`src/rtl/s5_pp_defs.sv`:
```
// Shared constants for the S5 post-processing chain: word widths,
// default collector buffer depth and von Neumann pair encodings.
package s5_pp_defs;

    localparam int S5_WORD_W     = 5;
    localparam int S5_OUT_W      = 4;
    localparam int S5_FIFO_DEPTH = 4;

    // Pair encodings as {first raw bit, second raw bit}
    localparam logic [1:0] VN_PAIR_00 = 2'b00;
    localparam logic [1:0] VN_PAIR_01 = 2'b01;
    localparam logic [1:0] VN_PAIR_10 = 2'b10;
    localparam logic [1:0] VN_PAIR_11 = 2'b11;

endpackage

```
`src/rtl/trng_sync_fifo.sv`:
```
// Single-clock FIFO with registered occupancy, full/empty flags and a
// combinational head output; a push into a full FIFO succeeds only with a pop.
module trng_sync_fifo #(
    parameter int WIDTH = 5,
    parameter int DEPTH = 4
) (
    input  logic                     CLK,
    input  logic                     RST,
    input  logic                     PUSH,
    input  logic                     POP,
    input  logic [WIDTH-1:0]         WDATA,
    output logic [WIDTH-1:0]         RDATA,
    output logic                     FULL,
    output logic                     EMPTY,
    output logic [$clog2(DEPTH):0]   FILL
);

    localparam int AW = $clog2(DEPTH);
    localparam logic [AW:0] L_FULL_CNT = (AW+1)'(DEPTH);

    logic [WIDTH-1:0] r_mem [DEPTH];
    logic [AW-1:0]    r_wr_ptr;
    logic [AW-1:0]    r_rd_ptr;
    logic [AW:0]      r_fill;
    logic             w_pop;
    logic             w_push;

    assign EMPTY  = (r_fill == '0);
    assign FULL   = (r_fill == L_FULL_CNT);
    assign FILL   = r_fill;
    assign RDATA  = r_mem[r_rd_ptr];
    assign w_pop  = POP && !EMPTY;
    assign w_push = PUSH && (!FULL || w_pop);

    // Entries are reset so the head reads 0 straight after reset
    for (genvar gi = 0; gi < DEPTH; gi++) begin : g_entry
        always_ff @(posedge CLK) begin
            if (RST) begin
                r_mem[gi] <= '0;
            end else if (w_push && (r_wr_ptr == AW'(gi))) begin
                r_mem[gi] <= WDATA;
            end
        end
    end

    always_ff @(posedge CLK) begin
        if (RST) begin
            r_wr_ptr <= '0;
            r_rd_ptr <= '0;
            r_fill   <= '0;
        end else begin
            if (w_push) r_wr_ptr <= r_wr_ptr + AW'(1);
            if (w_pop)  r_rd_ptr <= r_rd_ptr + AW'(1);
            case ({w_push, w_pop})
                2'b10:   r_fill <= r_fill + (AW+1)'(1);
                2'b01:   r_fill <= r_fill - (AW+1)'(1);
                default: r_fill <= r_fill;
            endcase
        end
    end

endmodule

```
`src/rtl/s5_word_collector.sv`:
```
// Assembles accepted raw TRNG bits MSB-first into words and buffers them for S5.
// Optional von Neumann debiasing via S5_COLLECTOR_VON_NEUMANN_EN.
module s5_word_collector
    import s5_pp_defs::*;
#(
    parameter int WORD_W     = S5_WORD_W,
    parameter int FIFO_DEPTH = S5_FIFO_DEPTH
) (
    input  logic                         CLK,
    input  logic                         RST,
    input  logic                         BIT_IN,
    input  logic                         BIT_VALID,
    output logic [WORD_W-1:0]            D_OUT,
    output logic                         D_VALID,
    input  logic                         D_READY,
    output logic                         OVERFLOW,
    output logic [$clog2(FIFO_DEPTH):0]  FILL
);

    localparam int CW = $clog2(WORD_W);
    localparam logic [CW-1:0] L_LAST = CW'(WORD_W - 1);

    logic [CW-1:0]     r_cnt;
    logic [WORD_W-2:0] r_shift;
    logic              r_overflow;
    logic              w_acc_valid;
    logic              w_acc_bit;
    logic              w_complete;
    logic              w_pop;
    logic              w_full;
    logic              w_empty;

`ifdef S5_COLLECTOR_VON_NEUMANN_EN
    logic r_phase;
    logic r_pair;

    always_ff @(posedge CLK) begin
        if (RST) begin
            r_phase <= 1'b0;
            r_pair  <= 1'b0;
        end else if (BIT_VALID) begin
            r_phase <= ~r_phase;
            if (!r_phase) r_pair <= BIT_IN;
        end
    end

    // The decoded bit reaches the collector on the edge of the second raw bit
    always_comb begin
        w_acc_valid = 1'b0;
        w_acc_bit   = 1'b0;
        if (BIT_VALID && r_phase) begin
            case ({r_pair, BIT_IN})
                VN_PAIR_01: begin w_acc_valid = 1'b1; w_acc_bit = 1'b0; end
                VN_PAIR_10: begin w_acc_valid = 1'b1; w_acc_bit = 1'b1; end
                default:    begin w_acc_valid = 1'b0; w_acc_bit = 1'b0; end
            endcase
        end
    end
`else
    assign w_acc_valid = BIT_VALID;
    assign w_acc_bit   = BIT_IN;
`endif

    assign w_complete = w_acc_valid && (r_cnt == L_LAST);
    assign w_pop      = D_VALID && D_READY;
    assign D_VALID    = !w_empty;
    assign OVERFLOW   = r_overflow;

    always_ff @(posedge CLK) begin
        if (RST) begin
            r_cnt      <= '0;
            r_shift    <= '0;
            r_overflow <= 1'b0;
        end else begin
            if (w_acc_valid) begin
                r_cnt   <= w_complete ? '0 : r_cnt + CW'(1);
                r_shift <= w_complete ? '0 : {r_shift[WORD_W-3:0], w_acc_bit};
            end
            if (w_complete && w_full && !w_pop) r_overflow <= 1'b1;
        end
    end

    trng_sync_fifo #(
        .WIDTH (WORD_W),
        .DEPTH (FIFO_DEPTH)
    ) u_fifo (
        .CLK   (CLK),
        .RST   (RST),
        .PUSH  (w_complete),
        .POP   (w_pop),
        .WDATA ({r_shift, w_acc_bit}),
        .RDATA (D_OUT),
        .FULL  (w_full),
        .EMPTY (w_empty),
        .FILL  (FILL)
    );

endmodule

```
`config.mk`:
```
export PLATFORM = ihp-sg13g2
export DESIGN_NAME = s5_word_collector
export DESIGN_NICKNAME = d
export VERILOG_FILES = /design/src/rtl/s5_pp_defs.sv /design/src/rtl/trng_sync_fifo.sv /design/src/rtl/s5_word_collector.sv
export SDC_FILE = /design/constraint.sdc
export NUM_CORES = 1
export LEC_CHECK = 0
export BUFFER_PORTS_ARGS = -buffer_cell sg13g2_buf_2
export CELL_PAD_IN_SITES_DETAIL_PLACEMENT = 1
export CELL_PAD_IN_SITES_GLOBAL_PLACEMENT = 1
export CORE_MARGIN = 24
export CORE_UTILIZATION = 40
export CTS_CLUSTER_DIAMETER = 50
export DETAILED_ROUTE_END_ITERATION = 10
export GPL_TIMING_DRIVEN = 1
export PLACE_DENSITY_LB_ADDON = 0.1
export RECOVER_POWER = 50
export SLEW_MARGIN = 20
export SYNTH_ARGS = -nofsm -noshare
export SYNTH_HDL_FRONTEND = slang
export SYNTH_SLANG_ARGS = --single-unit
```
`constraint.sdc`:
```
create_clock -name CLK -period 1 [get_ports CLK]
set_clock_uncertainty 0.05 [all_clocks]
set_input_delay 0.2 -clock CLK [delete_from_list [all_inputs] [get_ports CLK]]
set_output_delay 0.2 -clock CLK [all_outputs]
set_load 0.03 [all_outputs]
```
# == Yosys cells after proc, flatten, opt, wreduce, memory -nomap -nowiden ==
# Memory sizes are Yosys's and may differ from the RTL's. A register that Yosys moved wholly into a read port is not among the register bits.
# Cells that the tools add are included.
# op_classes
n_addsub,5
mul,0
n_div,0
n_lt_le_gt_ge,0
eq_ne,7
n_shift,0
n_mux,23
bitwise_logic,4
reduce_logical,17
# ops
op,n
$mux 5,4
$mux 1,14
$logic_and 1x1->1,10
$add 3x1->3 const B,2
$eq 2x2->1 const B,3
$eq 3x3->1 const B,2
$pmux 3 s2,1
$add 2x1->2 const B,2
$eq 2x1->1 const B,2
$mux 2,2
$mux 4,1
$or 1x1->1,4
$logic_not 1->1,3
$logic_not 3->1,1
$mux 3,1
$sub 3x1->3 const B,1
$logic_not 2->1,1
$reduce_bool 2->1,1
$logic_or 1x1->1,1
# word_totals
regBits,15
latch_bits,0
mem_bits_rw,20
rom_bits,0
input_bits,5
out_inout_bits,10
wordCells,63
mem_count,1
# memory_table
name,depth,width,rd,rd_ports_with_merged_regs,write_ports,line,text
u_fifo.r_mem,4,5,1,1,4,trng_sync_fifo.sv:21,logic [WIDTH-1:0] r_mem [DEPTH];

# == Depth between registers and ports, before layout ==
# Gate-level depths: netlist of the first run.
# depth
word_depth,11
depth_mapped,7

# == Hierarchy ==
# A second synthesis of the first run with hierarchy kept.
# unflattened
hier_cells,169
area_unflattened_um2,3383.8
# modules_own_cells
module,n_inst,cells_each,area_each_um2,seq_area_each_um2
trng_sync_fifo,1,127,2683.5,1420.7
s5_word_collector,1,42,700.3,391.9

# == Worst setup path after synthesis of the first run ==
# Ideal clock, no wire load.
# synth_timing
path_type,flip-flop to flip-flop
startpoint,reg u_fifo.r_fill[2] (netlist: u_fifo.FILL[2])
endpoint,reg u_fifo.r_fill[0] (netlist: u_fifo.FILL[0])
setup_time_ps,122
arrival_ps,1024
slack_ps,-196
path_stages_with_launch,6
cell_sequence,dfrbpq_1 -> inv_1 -> nor4_2 -> nand2b_2 -> mux2_1 -> mux2_1
# synth_between
elab_chain_len,8
word_cells_on_any_way,12
classes_between,3 x eq/ne; 1 x mux; 8 x reduce/logical
# synth_rtl
element,line,text
"start, declared",trng_sync_fifo.sv:24,logic [AW:0] r_fill;
"start signal, assigned",trng_sync_fifo.sv:55,2'b10: r_fill <= r_fill + (AW+1)'(1);
"start signal, assigned",trng_sync_fifo.sv:56,2'b01: r_fill <= r_fill - (AW+1)'(1);
"start signal, assigned",trng_sync_fifo.sv:57,default: r_fill <= r_fill;
$logic_not 3->1,trng_sync_fifo.sv:28,assign EMPTY = (r_fill == '0);
$logic_not 1->1,"trng_sync_fifo.sv:32, s5_word_collector.sv:66",
$logic_and 1x1->1,s5_word_collector.sv:65,assign w_pop = D_VALID && D_READY;
$logic_and 1x1->1,trng_sync_fifo.sv:32,assign w_pop = POP && !EMPTY;
$logic_or 1x1->1,trng_sync_fifo.sv:33,assign w_push = PUSH && (!FULL || w_pop);
$logic_and 1x1->1,trng_sync_fifo.sv:33,
$eq 2x1->1 / $eq 2x2->1 (equally long branches),trng_sync_fifo.sv:54,"case ({w_push, w_pop})"
$pmux 3 s2 / $reduce_bool 2->1 (equally long branches),n/a,
# Parallel ways exist; a longest one is shown, timed or not.
# A chain may end at the register's enable or synchronous reset.

# == Final worst setup path of the first run ==
# layout_timing
startpoint,reg r_cnt[0]
endpoint,reg u_fifo.r_fill[1] (netlist: u_fifo.FILL[1])
# layout_between
elab_chain_len,5
word_cells_on_any_way,7
classes_between,3 x eq/ne; 1 x mux; 3 x reduce/logical
# layout_rtl
element,line,text
"start, declared",s5_word_collector.sv:23,logic [CW-1:0] r_cnt;
"start signal, assigned",s5_word_collector.sv:76,r_cnt <= w_complete ? '0 : r_cnt + CW'(1);
$eq 3x3->1 *,s5_word_collector.sv:64,assign w_complete = w_acc_valid && (r_cnt == L_LAST);
$logic_and 1x1->1 *,s5_word_collector.sv:64,
$logic_and 1x1->1 *,trng_sync_fifo.sv:33,
$eq 2x1->1 / $eq 2x2->1 (equally long branches),trng_sync_fifo.sv:54,
$pmux 3 s2 / $reduce_bool 2->1 (equally long branches),n/a,
# Every way passes the cells marked *; elsewhere a longest branch is shown, timed or not.

==> results of run 1 <==
state kept, by name, indices dropped and copies added, names as in the netlist, named ones only:
name and count:
OVERFLOW 1, r_cnt 3, r_shift 4, u_fifo.FILL 3
u_fifo.r_mem 20, u_fifo.r_rd_ptr 2, u_fifo.r_wr_ptr 2
layer usage:
layer   track usage  vias to the layer above  share of wire
Metal5            0                        -              0
Metal4      0.00166                        0          0.019
Metal3       0.0658                       17           0.40
Metal2        0.125                      643           0.58
Metal1            -                      769              -
cell usage in the layout (no fill, tap or decap), drive strengths merged:
master	Yosys	final
o21ai	2	2
nand3b	1	1
nor3	5	5
tiehi	1	37
nand2b	12	12
inv	5	8
nor2b	18	18
mux4	5	5
buf	8	70
nor4	4	4
mux2	17	17
a221oi	1	1
nand3	4	4
nand4	1	1
nand2	9	9
nor2	16	16
a21oi	13	13
dfrbpq	37	37
or2	1	1
xor2	2	2
a22oi	1	1
and3	1	1
xnor2	3	3
where the power goes:
part | switching (W) | internal [W]
Combinational | 0.0000635 | 0.0000360
Clock | 0.000358 | 0.000383
Sequential | 0.00000679 | 0.00201
metrics by stage:
stage	hold slack [ns]	utilization	setup slack [ns]
2_1_floorplan	0.229	-	-0.133
3_3_place_gp	0.231	0.500	-0.165
3_5_place_dp	0.228	0.500	-0.194
4_1_cts	0.140	0.542	-0.126
5_1_grt	0.126	0.557	-0.169
6_report	0.134	0.557	-0.128
cell type report:
cell class	count	area (um2)
clock buffers	13	160
clock inverters	3	16.3
fillers	522	3510
inverters	5	29.0
multi-input cells	116	1480
flip-flops and latches	37	1820
tie cells	37	269
repair buffers	57	648
how the worst max path moves through the flow:
stage,startpoint,endpoint,depth (start not counted)
global route,u_fifo.FILL[2],u_fifo.FILL[0],8
finish,r_cnt[0],u_fifo.FILL[1],7
floorplan,u_fifo.FILL[1],u_fifo.r_mem[0][1],4
detailed placement,BIT_VALID,u_fifo.FILL[1],7
CTS,r_cnt[0],u_fifo.r_mem[3][2],7
global placement,BIT_VALID,u_fifo.r_mem[2][2],6
cells in the mapped netlist:
master / count / share of area
dfrbpq_1: 37 / 0.54
nor2b_1: 18 / 0.049
mux2_1: 17 / 0.092
nor2_1: 15 / 0.033
a21oi_1: 13 / 0.035
nand2_1: 9 / 0.020
nand2b_1: 9 / 0.024
buf_1: 5 / 0.011
inv_1: 5 / 0.0081
mux4_1: 5 / 0.057
nand3_1: 4 / 0.011
nand2b_2: 3 / 0.013
nor3_1: 3 / 0.0081
nor4_2: 3 / 0.020
xnor2_1: 3 / 0.013
buf_4: 2 / 0.0087
nor3_2: 2 / 0.0098
o21ai_1: 2 / 0.0054
xor2_1: 2 / 0.0087
a221oi_1: 1 / 0.0043
a22oi_1: 1 / 0.0032
and3_1: 1 / 0.0038
buf_2: 1 / 0.0027
nand3b_1: 1 / 0.0038
nand4_1: 1 / 0.0033
nor2_2: 1 / 0.0033
nor4_1: 1 / 0.0033
or2_1: 1 / 0.0027
tiehi: 1 / 0.0022
critical path, cell delays in order (launching register included):
cell and delay [ns]:
dfrbpq_2 0.19, nand2b_2 0.12, or2_1 0.13, buf_1 0.09, buf_8 0.08, nor3_2 0.12, nor2_1 0.07, a221oi_1 0.13
cell families after synthesis:
group | count (synthesis)
simple gates | 72
flops | 37
mux | 22
compound gates | 17
buf+inv | 13
xor+xnor | 5
other cells | 1
timing repair:
| item | 4_1_cts | 5_1_grt |
|---|---|---|
| setup endpoints to repair | 30 | 38 |
| setup buffers | 5 | 7 |
| resized for setup | 19 | 16 |
| pin swaps | 8 | 9 |
==> run summary, run 1 <==
The horizontal extent of the die came out at 139 um. The worst supply voltage drop on vdd is 4080 uV. The hold-fix buffer count after cts came out at 0. The worst reg-to-reg path cell count came out at 7. In the final layout, the share of cells above drive strength 1 is 0.231. The diode insertion count for antenna repair came out at 0. During I/O placement, the number of pins put on the boundary was 15.

The setup check on the worst reg-to-reg path leaves a slack of -0.13 ns. The end point of the worst hold path is u_fifo.r_mem[3][0]. The number of buffers inserted by port buffering came out at 14. By startpoint and endpoint, the worst setup path is classified as reg -> reg. The final period demand of the worst path came out at 1.13 ns.

The first detailed-routing pass took 4 iterations. The transition time at the pin with the least slew margin came out at 0.179 ns. The final global-route overflow total came out at 0. Setup repair after global routing could not meet its margin everywhere. The highest net fanout along the worst path is 6. The net count reported at finish came out at 268. The detailed-routed wire length on Metal3 came out at 2530 um. The reported max-cap violation count is 0. The mux contribution to synthesized area is 0.149. The distinct cell type count after synthesis is 29. After routing the design area is 4420 um2. In this run the worst hold path is classified as in -> reg. The synthesis warning total is 1. The number of buffers on the longest clock path is 2. In this run the core area contains 23 standard-cell rows.

After detailed routing, the wire length on Metal2 is 3610 um. In this run the most critical hold path is launched from BIT_IN. The wire length of the first global-routing pass is 10000 um. The clock root buffer is buf_4. The via total after detailed routing came out at 1429. The violation count after the first detailed-route iteration is 64. The H-tree was split into 3 levels. Wires add up to 6260 um.

The post-route non-filler standard cell count is 268. The kind of launch point of the worst setup path is a register. The cell area after technology mapping is 3350 um2. The tightest slew margin relative to the limit is 0.929. The XOR/XNOR share of the synthesized area came out at 0.0217.

The detail route stage leaves a number of antenna-violating nets equal to 0. The instance count of the mapped netlist is 167. The flow ran to the end, but the final reports show violations.

The die is 139 um tall. The final count of pins violating max slew came out at 0. The capturing element type of the critical path is a register. The number of antenna violations at the first check in global routing came out at 0.

The CTS tree is done. The maximum number of pins on one net before global-route repair came out at 9. The per-cell routed wire length is 23.4 um. The average vias per placed instance came out at 5.33. The well tap count is 0. For the worst-skew pair, the clock arrives at the later sink with an insertion delay of 0.23 ns. The final number of hold-violating endpoints came out at 0. Clock-pin slew was measured on the worst setup and hold paths at 0.05 ns. The via count of the first global-routing pass came out at 1598. The checks that failed: negative setup slack. The cell leakage power came out at 217 nW. The clock buffer count from CTS came out at 9. Routability-driven placement finished with a final weighted congestion of 0.479. The number of instances on the worst hold path came out at 3. Across every metal layer, demand over resource in global routing totals 0.0462. Detailed routing placed a total of 120 um of wire on Metal4.

The capture point of the worst reg-to-reg path is u_fifo.FILL[1]. The post-layout worst setup margin is -0.128 ns. The post-synthesis compound-gate area fraction came out at 0.0483. For this configuration, the core starts out at a cell density of 0.422.

The power after layout is 0.00286 W. The cell area after placement came out at 3970 um2. Setup violations remaining at the end of the flow were counted as 34. Of the total synthesized cell area, the portion taken by AND, OR, NAND and NOR gates is 0.207. The flip-flop and latch count after synthesis came out at 37. The startpoint identified for the worst register-to-register timing path is r_cnt[0]. The critical path data arrival time came out at 1.16 ns.

Dividing the final minimum period by the clock period gives 1.13. Power spread over the standard cell area amounts to 647 nW/um2. The required time of the worst setup path is 1.03 ns. In this run, placement finished with an instance count of 240. The number of sinks driven by the clock tree came out at 37.

The part of the Yosys area used for sequential elements is 0.542. The number of remaining DRC errors is 0. Summed over all failing endpoints, the final setup total negative slack is -2.21 ns. Relative to the synthesized area, the layout overhead comes to 32.0%. The overall die area is 19400 um2.

The highest clock rate came out at 887 MHz. By area, the combinational part of the netlist is dominated by simple AND/OR/NAND/NOR gates. The detailed-placement wirelength estimate came out at 4560 um. The number of max-fanout violations in the final report is 0. The floorplan step defined a core boundary enclosing 7930 um2.

The mean area per synthesized cell is 20.0 um2.
Note: power is estimated with default switching activity, not from simulation.
==> inputs of run 2 (changes only) <==
REMOVE_ABC_BUFFERS = 1   (was default)
SETUP_SLACK_MARGIN = 0.4   (was default)
==> run 2 against run 1 <==
Effect of this change: the run still ends with negative setup slack unresolved; wire length is 9.9% higher; critical path type is now reg -> out; power shrank 0.96%; sequential share of layout area decreased by 3.4 points; final area grew 8.9%; non-clock buffer count rose by 10; final cell count rose by 2.2%; via count up 3.7%; register-to-register slack better by 0.03 ns; first-iteration DRC count is 19% higher; setup slack better by 0.029 ns; global-route usage rose by 0.15 points.
==> run summary, run 2 (same netlist as run 1, synthesis figures left out) <==
The flow ran to the end, but the final reports show violations. The checks that failed: negative setup slack. The worst setup path is launched from a register. The final sum of negative setup slack was -2.22 ns (-0.0123 ns). The worst hold path terminates at u_fifo.r_mem[3][0]. The number of flip-flops under the largest register name came out at 20 (unchanged). The horizontal extent of the die was 139 um (unchanged). The core area is 7930 um2 (unchanged). The total power divided by cell area is 589 nW/um2 (-9.0%). In the layout the commonest cells are tiehi, dfrbpq_1, buf_1. TritonCTS built the clock tree. The clock-pin slew of the registers on the worst-case setup and hold paths is 0.04 ns (about the same). The number of instances on the worst hold path is 3 (unchanged).

Leaving out fill and tap cells, the most frequent cell in the layout is tiehi. The capturing element type of the critical path is an output pin. The transition time at the pin with the least slew margin came out at 0.194 ns (+0.0147 ns). The final count of pins violating max slew came to 0 (unchanged). The average vias per placed instance is 5.41 (+1.4%).

The reg-to-reg setup timing slack came out at -0.1 ns (+0.03 ns). The final global-route overflow total is 0 (unchanged). The tightest slew margin relative to the limit was 0.923 (-0.00586). The tree is rooted in a buf_4. The worst supply voltage drop on vdd is 6560 uV (+61%).

The power after layout came out at 0.00283 W (-0.96%). The worst-skew pair later-pin latency is 0.23 ns (about the same). The largest registers in the layout are u_fifo.r_mem: 20 flops, r_shift: 4 flops. The number of buffers on the longest clock path came out at 2 (unchanged). The launch point of the worst path is u_fifo.FILL[0].

The share of final-layout standard cells stronger than drive strength 1 is 0.296 (+0.0643). The overall die area was 19400 um2 (unchanged). The per-cell routed wire length came out at 25.1 um (+7.5%). The number of rows in the core area is 23 (unchanged). The worst setup path is of the reg -> out kind. The cell leakage power came to 203 nW (-6.4%). The fraction of the cycle the final worst path needs was 1.10 (-0.0289). The final standard cell utilization of the core is 0.607 (+0.0494). The post-layout worst setup margin came out at -0.0990 ns (+0.0289 ns). The violation count after the first detailed-route iteration is 76 (+19%).

The highest net fanout along the worst path is 2 (-4). The number of buffers inserted by port buffering came out at 14 (unchanged). The worst hold path begins at BIT_IN.

The global placer's final weighted congestion is 0.477 (-0.46%). The wire length of the first global-routing pass is 10200 um (+1.7%). The number of sinks driven by the clock tree came out at 37 (unchanged). The starting density of the core came out at 0.422 (unchanged). The highest clock rate came out at 910 MHz (+2.6%). The worst register-to-register path ends at u_fifo.r_mem[2][3].

The number of filler instances in the final layout came out at 498 (-4.6%). In this run the critical register-to-register path is launched from u_fifo.FILL[0]. Setup repair after global routing could not meet its margin everywhere.

The worst reg-to-reg path cell count came to 6 (-1). The maximum number of pins on one net before global-route repair is 9 (unchanged). The clock buffer count from CTS came out at 9 (unchanged). The detailed-placement wirelength estimate came out at 4610 um (+1.1%). The final number of hold-violating endpoints was 0 (unchanged). The total global-route track usage is 0.0478 (+0.00155). The via count of the first global-routing pass came to 1547 (-3.2%). The routed wire length came out at 6880 um (+9.9%). The area used by multi-input combinational logic came out at 1500 um2 (+2.0%).

The number of remaining DRC errors came out at 0 (unchanged). The die extent in y came out at 139 um (unchanged). The area taken by flip-flops and latches is 1820 um2 (-0.20%). The count of antenna-violating nets left after detailed routing is 0 (unchanged). The worst min-delay path class is in -> reg. The deepest level of the CTS H-tree is 3 (unchanged). The number of max-fanout violations in the final report came to 0 (unchanged). The number of iterations in the first detailed-routing pass is 4 (unchanged). The required time of the worst setup path is 0.75 ns (-0.28 ns).

The critical path data arrival time came out at 0.85 ns (-0.31 ns). The reported max-cap violation count was 0 (unchanged). The setup-violating endpoint count in the final report is 31 (-8.8%). The synthesis-to-layout area growth came out at 43.8%. The diode insertion count for antenna repair came out at 0 (unchanged).

The net count reported at finish came to 278 (+3.7%). The via total after detailed routing is 1482 (+3.7%). The well tap count came out at 0 (unchanged). The top-level I/O count is 15 (unchanged). Ranked by flip-flop count, first place goes to u_fifo.r_mem. The number of antenna violations at the first check in global routing came to 0 (unchanged). The final period demand of the worst path came to 1.10 ns (-0.0289 ns).
==> run 2: cell type report <==
type                    count  area share
multi-input cells         116       0.313
tie cells                  37      0.0558
repair buffers             67       0.216
clock buffers               9      0.0272
clock inverters             3     0.00339
flip-flops and latches     37       0.378
inverters                   5     0.00679
==> run 2: where the power goes <==
part	internal (W)	switching, W
clock	0.000339	0.000351
combinational	0.0000523	0.0000722
sequential	0.00201	0.00000675
total	0.00240	0.000430
==> run 2: metal layers <==
metal / track usage / wire, um / up-vias
Metal2: 0.127 / 4100 / 683
Metal5: 0 / 0 / -
Metal4: 0 / 62 / 0
Metal1: - / - / 784
Metal3: 0.0704 / 2720 / 15
==> run 2: critical path: stages (launching register included) <==
cell and delay (ns):
dfrbpq_2 0.21, buf_8 0.09, nor3_2 0.11, inv_2 0.06, buf_8 0.08, buf_16 0.07
==> run 2: how the worst max path moves through the flow <==
stage / to / slack (ns)
after global routing: u_fifo.r_mem[3][0] / -0.16
after global placement: u_fifo.FILL[2] / -0.09
after detailed placement: u_fifo.FILL[1] / -0.18
final: D_VALID / -0.1
after CTS: D_OUT[4] / -0.10
after floorplan: u_fifo.FILL[0] / -0.20
==> run 2: repair_timing <==
item	in CTS	in global routing
setup buffers	10	10
pin swaps	17	13
endpoints found under the setup margin	47	47
hold buffers	0	0
resized for setup	55	24
endpoints found under the hold margin	0	0
==> run 2: metrics by stage <==
step	hold slack (ns)	std cells	setup slack, ns	cell area (um2)
6_report	0.163	274	-0.0990	4810
5_1_grt	0.150	274	-0.160	4810
4_1_cts	0.153	264	-0.103	4550
3_5_place_dp	0.234	242	-0.176	3970
3_3_place_gp	0.226	242	-0.0915	3970
2_1_floorplan	0.203	195	-0.196	3530
==> inputs of run 3 (changes only) <==
SKIP_CTS_REPAIR_TIMING = 1   (was default)
==> run 3 against run 2 <==
Effect of this change: the run still ends with negative setup slack unresolved; core utilization decreased by 1.4 points; via count decreased by 1.8%; setup slack got worse by 0.0019 ns; largest power group unchanged.
==> run summary, run 3 (same netlist as run 1, synthesis figures left out) <==
The tree is rooted in a buf_4. The number of buffers inserted by port buffering is 14 (unchanged). The worst-skew pair later-pin latency is 0.23 ns (about the same).

u_fifo.r_mem holds more flip-flops than any other register. The routed wire length is 6770 um (-1.7%). The clock-pin slew of the registers on the worst-case setup and hold paths is 0.04 ns (about the same). The final count of pins violating max slew is 0 (unchanged).

The net count reported at finish is 270 (-2.9%). The cell area after placement came out at 3970 um2 (unchanged). The tightest slew margin relative to the limit is 0.926 (+0.00356). The setup-violating endpoint count in the final report came out at 31 (unchanged). The worst supply voltage drop on vdd came out at 6330 uV (-3.4%). The detailed-placement wirelength estimate is 4610 um (unchanged). In this run the worst setup path begins at r_cnt[1].

The final period demand of the worst path came out at 1.10 ns (+0.00193 ns). The clock buffer count from CTS came out at 9 (unchanged). The global placer's final weighted congestion was 0.477 (unchanged).

The reg-to-reg setup timing slack is -0.10 ns (about the same). The fraction of the cycle the final worst path needs came to 1.10 (+0.00193). The via total after detailed routing came to 1455 (-1.8%).

The worst setup slack after placement is -0.176 ns (unchanged). The transition time at the pin with the least slew margin came out at 0.185 ns (-0.00892 ns). The via count of the first global-routing pass is 1488 (-3.8%).

The core area came to 7930 um2 (unchanged). The setup path with the least slack is of type reg -> reg. The largest registers in the layout are u_fifo.r_mem: 20 flops, r_shift: 4 flops. The wire length of the first global-routing pass is 9420 um (-7.6%). The die extent in y came out at 139 um (unchanged). The per-cell routed wire length is 25.4 um (+1.3%).

The final non-filler cell area is 4700 um2 (-2.4%). The worst reg-to-reg path cell count came out at 6 (unchanged). The worst min-delay path class is in -> reg. The highest clock rate came out at 908 MHz (-0.17%).

The worst register-to-register path begins at r_cnt[1]. The CTS tree is done. The top-level I/O count came out at 15 (unchanged). The cell leakage power is 209 nW (+2.7%). Setup repair after global routing could not meet its margin everywhere. The well tap count is 0 (unchanged). Leaving out fill and tap cells, the most frequent cells in the layout are tiehi, dfrbpq_1, buf_1.

The most common cell after layout, fill and taps aside is tiehi. The final number of hold-violating endpoints came out at 0 (unchanged). The violation count after the first detailed-route iteration came out at 97 (+28%). The highest net fanout along the worst path came out at 5 (+3). The diode insertion count for antenna repair came out at 0 (unchanged). The number of buffers on the longest clock path came out at 2 (unchanged). The number of remaining DRC errors is 0 (unchanged).

The number of rows in the core area was 23 (unchanged). In this run the critical register-to-register path is captured at u_fifo.r_mem[0][1]. The total power divided by cell area came to 602 nW/um2 (+2.2%). The number of antenna violations at the first check in global routing came out at 0 (unchanged). The most critical setup path has its endpoint at u_fifo.r_mem[0][1]. The worst hold path begins at BIT_IN. The final global-route overflow total is 0 (unchanged). The number of iterations in the first detailed-routing pass came out at 4 (unchanged).

The horizontal extent of the die came out at 139 um (unchanged). The reported max-cap violation count was 0 (unchanged). The post-layout worst setup margin came out at -0.101 ns (-0.00193 ns). The deepest level of the CTS H-tree came out at 3 (unchanged). The checks that failed: negative setup slack.

The overall die area came out at 19400 um2 (unchanged). The maximum number of pins on one net before global-route repair is 9 (unchanged). The number of filler instances in the final layout came out at 504 (+1.2%). The capturing element type of the critical path is a register. The number of flip-flops under the largest register name is 20 (unchanged). The required time of the worst setup path came to 1.06 ns (+0.31 ns).

STA classifies the critical path startpoint as a register. The critical path data arrival time came out at 1.16 ns (+0.31 ns). The number of max-fanout violations in the final report came out at 0 (unchanged). The number of sinks driven by the clock tree is 37 (unchanged). The starting density of the core came out at 0.422 (unchanged).

The run finished, with violations left. The share of final-layout standard cells stronger than drive strength 1 came out at 0.286 (-0.00991). The total global-route track usage came out at 0.0442 (-0.00361).

The synthesis-to-layout area growth is 40.3%. The average vias per placed instance was 5.47 (+1.1%). The count of antenna-violating nets left after detailed routing came out at 0 (unchanged).
## run 3: worst min-delay path by stage
stage                         end  slack [ns]  cells after the start
2_1_floorplan          r_shift[0]        0.20                      1
3_3_place_gp             OVERFLOW        0.23                      2
3_5_place_dp             OVERFLOW        0.23                      2
4_1_cts                  r_cnt[0]        0.12                      3
5_1_grt        u_fifo.r_mem[2][0]        0.17                      2
6_report       u_fifo.r_mem[3][0]        0.17                      3
## run 3: cell type report
class	count	area (um2)	share of cell area
Multi-Input combinational cell	116	1510	0.322
Clock inverter	3	16.3	0.00348
Sequential cell	37	1820	0.387
Inverter	5	29.0	0.00618
Timing Repair Buffer	59	922	0.196
Clock buffer	9	131	0.0278
Tie cell	37	269	0.0572
## run 3: critical path, cell delays in order, from the launching register on
cell and delay, ns:
dfrbpq_1 0.18, nand2b_2 0.11, nor2_2 0.08, nand2b_2 0.09, nor4_2 0.17, buf_8 0.14, mux2_1 0.16
## run 3: power by group
| part | total, W | internal (W) | switching (W) |
|---|---|---|---|
| Clock | 0.000688 | 0.000339 | 0.000349 |
| Combinational | 0.000118 | 0.0000467 | 0.0000714 |
| Sequential | 0.00202 | 0.00201 | 0.00000685 |
## run 3: through the flow
step | power [W] | util | TNS (ns) | hold WS (ns) | instances
floorplan | 0.00208 | - | -3.19 | 0.203 | 195
global placement | 0.00213 | 0.501 | -1.72 | 0.226 | 242
detailed placement | 0.00213 | 0.501 | -2.06 | 0.234 | 242
CTS | 0.00282 | 0.519 | -2.23 | 0.123 | 254
global route | 0.00293 | 0.592 | -4.22 | 0.166 | 266
finish | 0.00282 | 0.592 | -2.04 | 0.170 | 266
## run 3: routing by layer
metal   routed length (um)  vias to the layer above  part of all wire  GRT usage
Metal5                   0                        -                 0          0
Metal1                   -                      765                 -          -
Metal2                4030                      667              0.60      0.115
Metal4                 111                        0             0.016          0
Metal3                2620                       23              0.39     0.0675
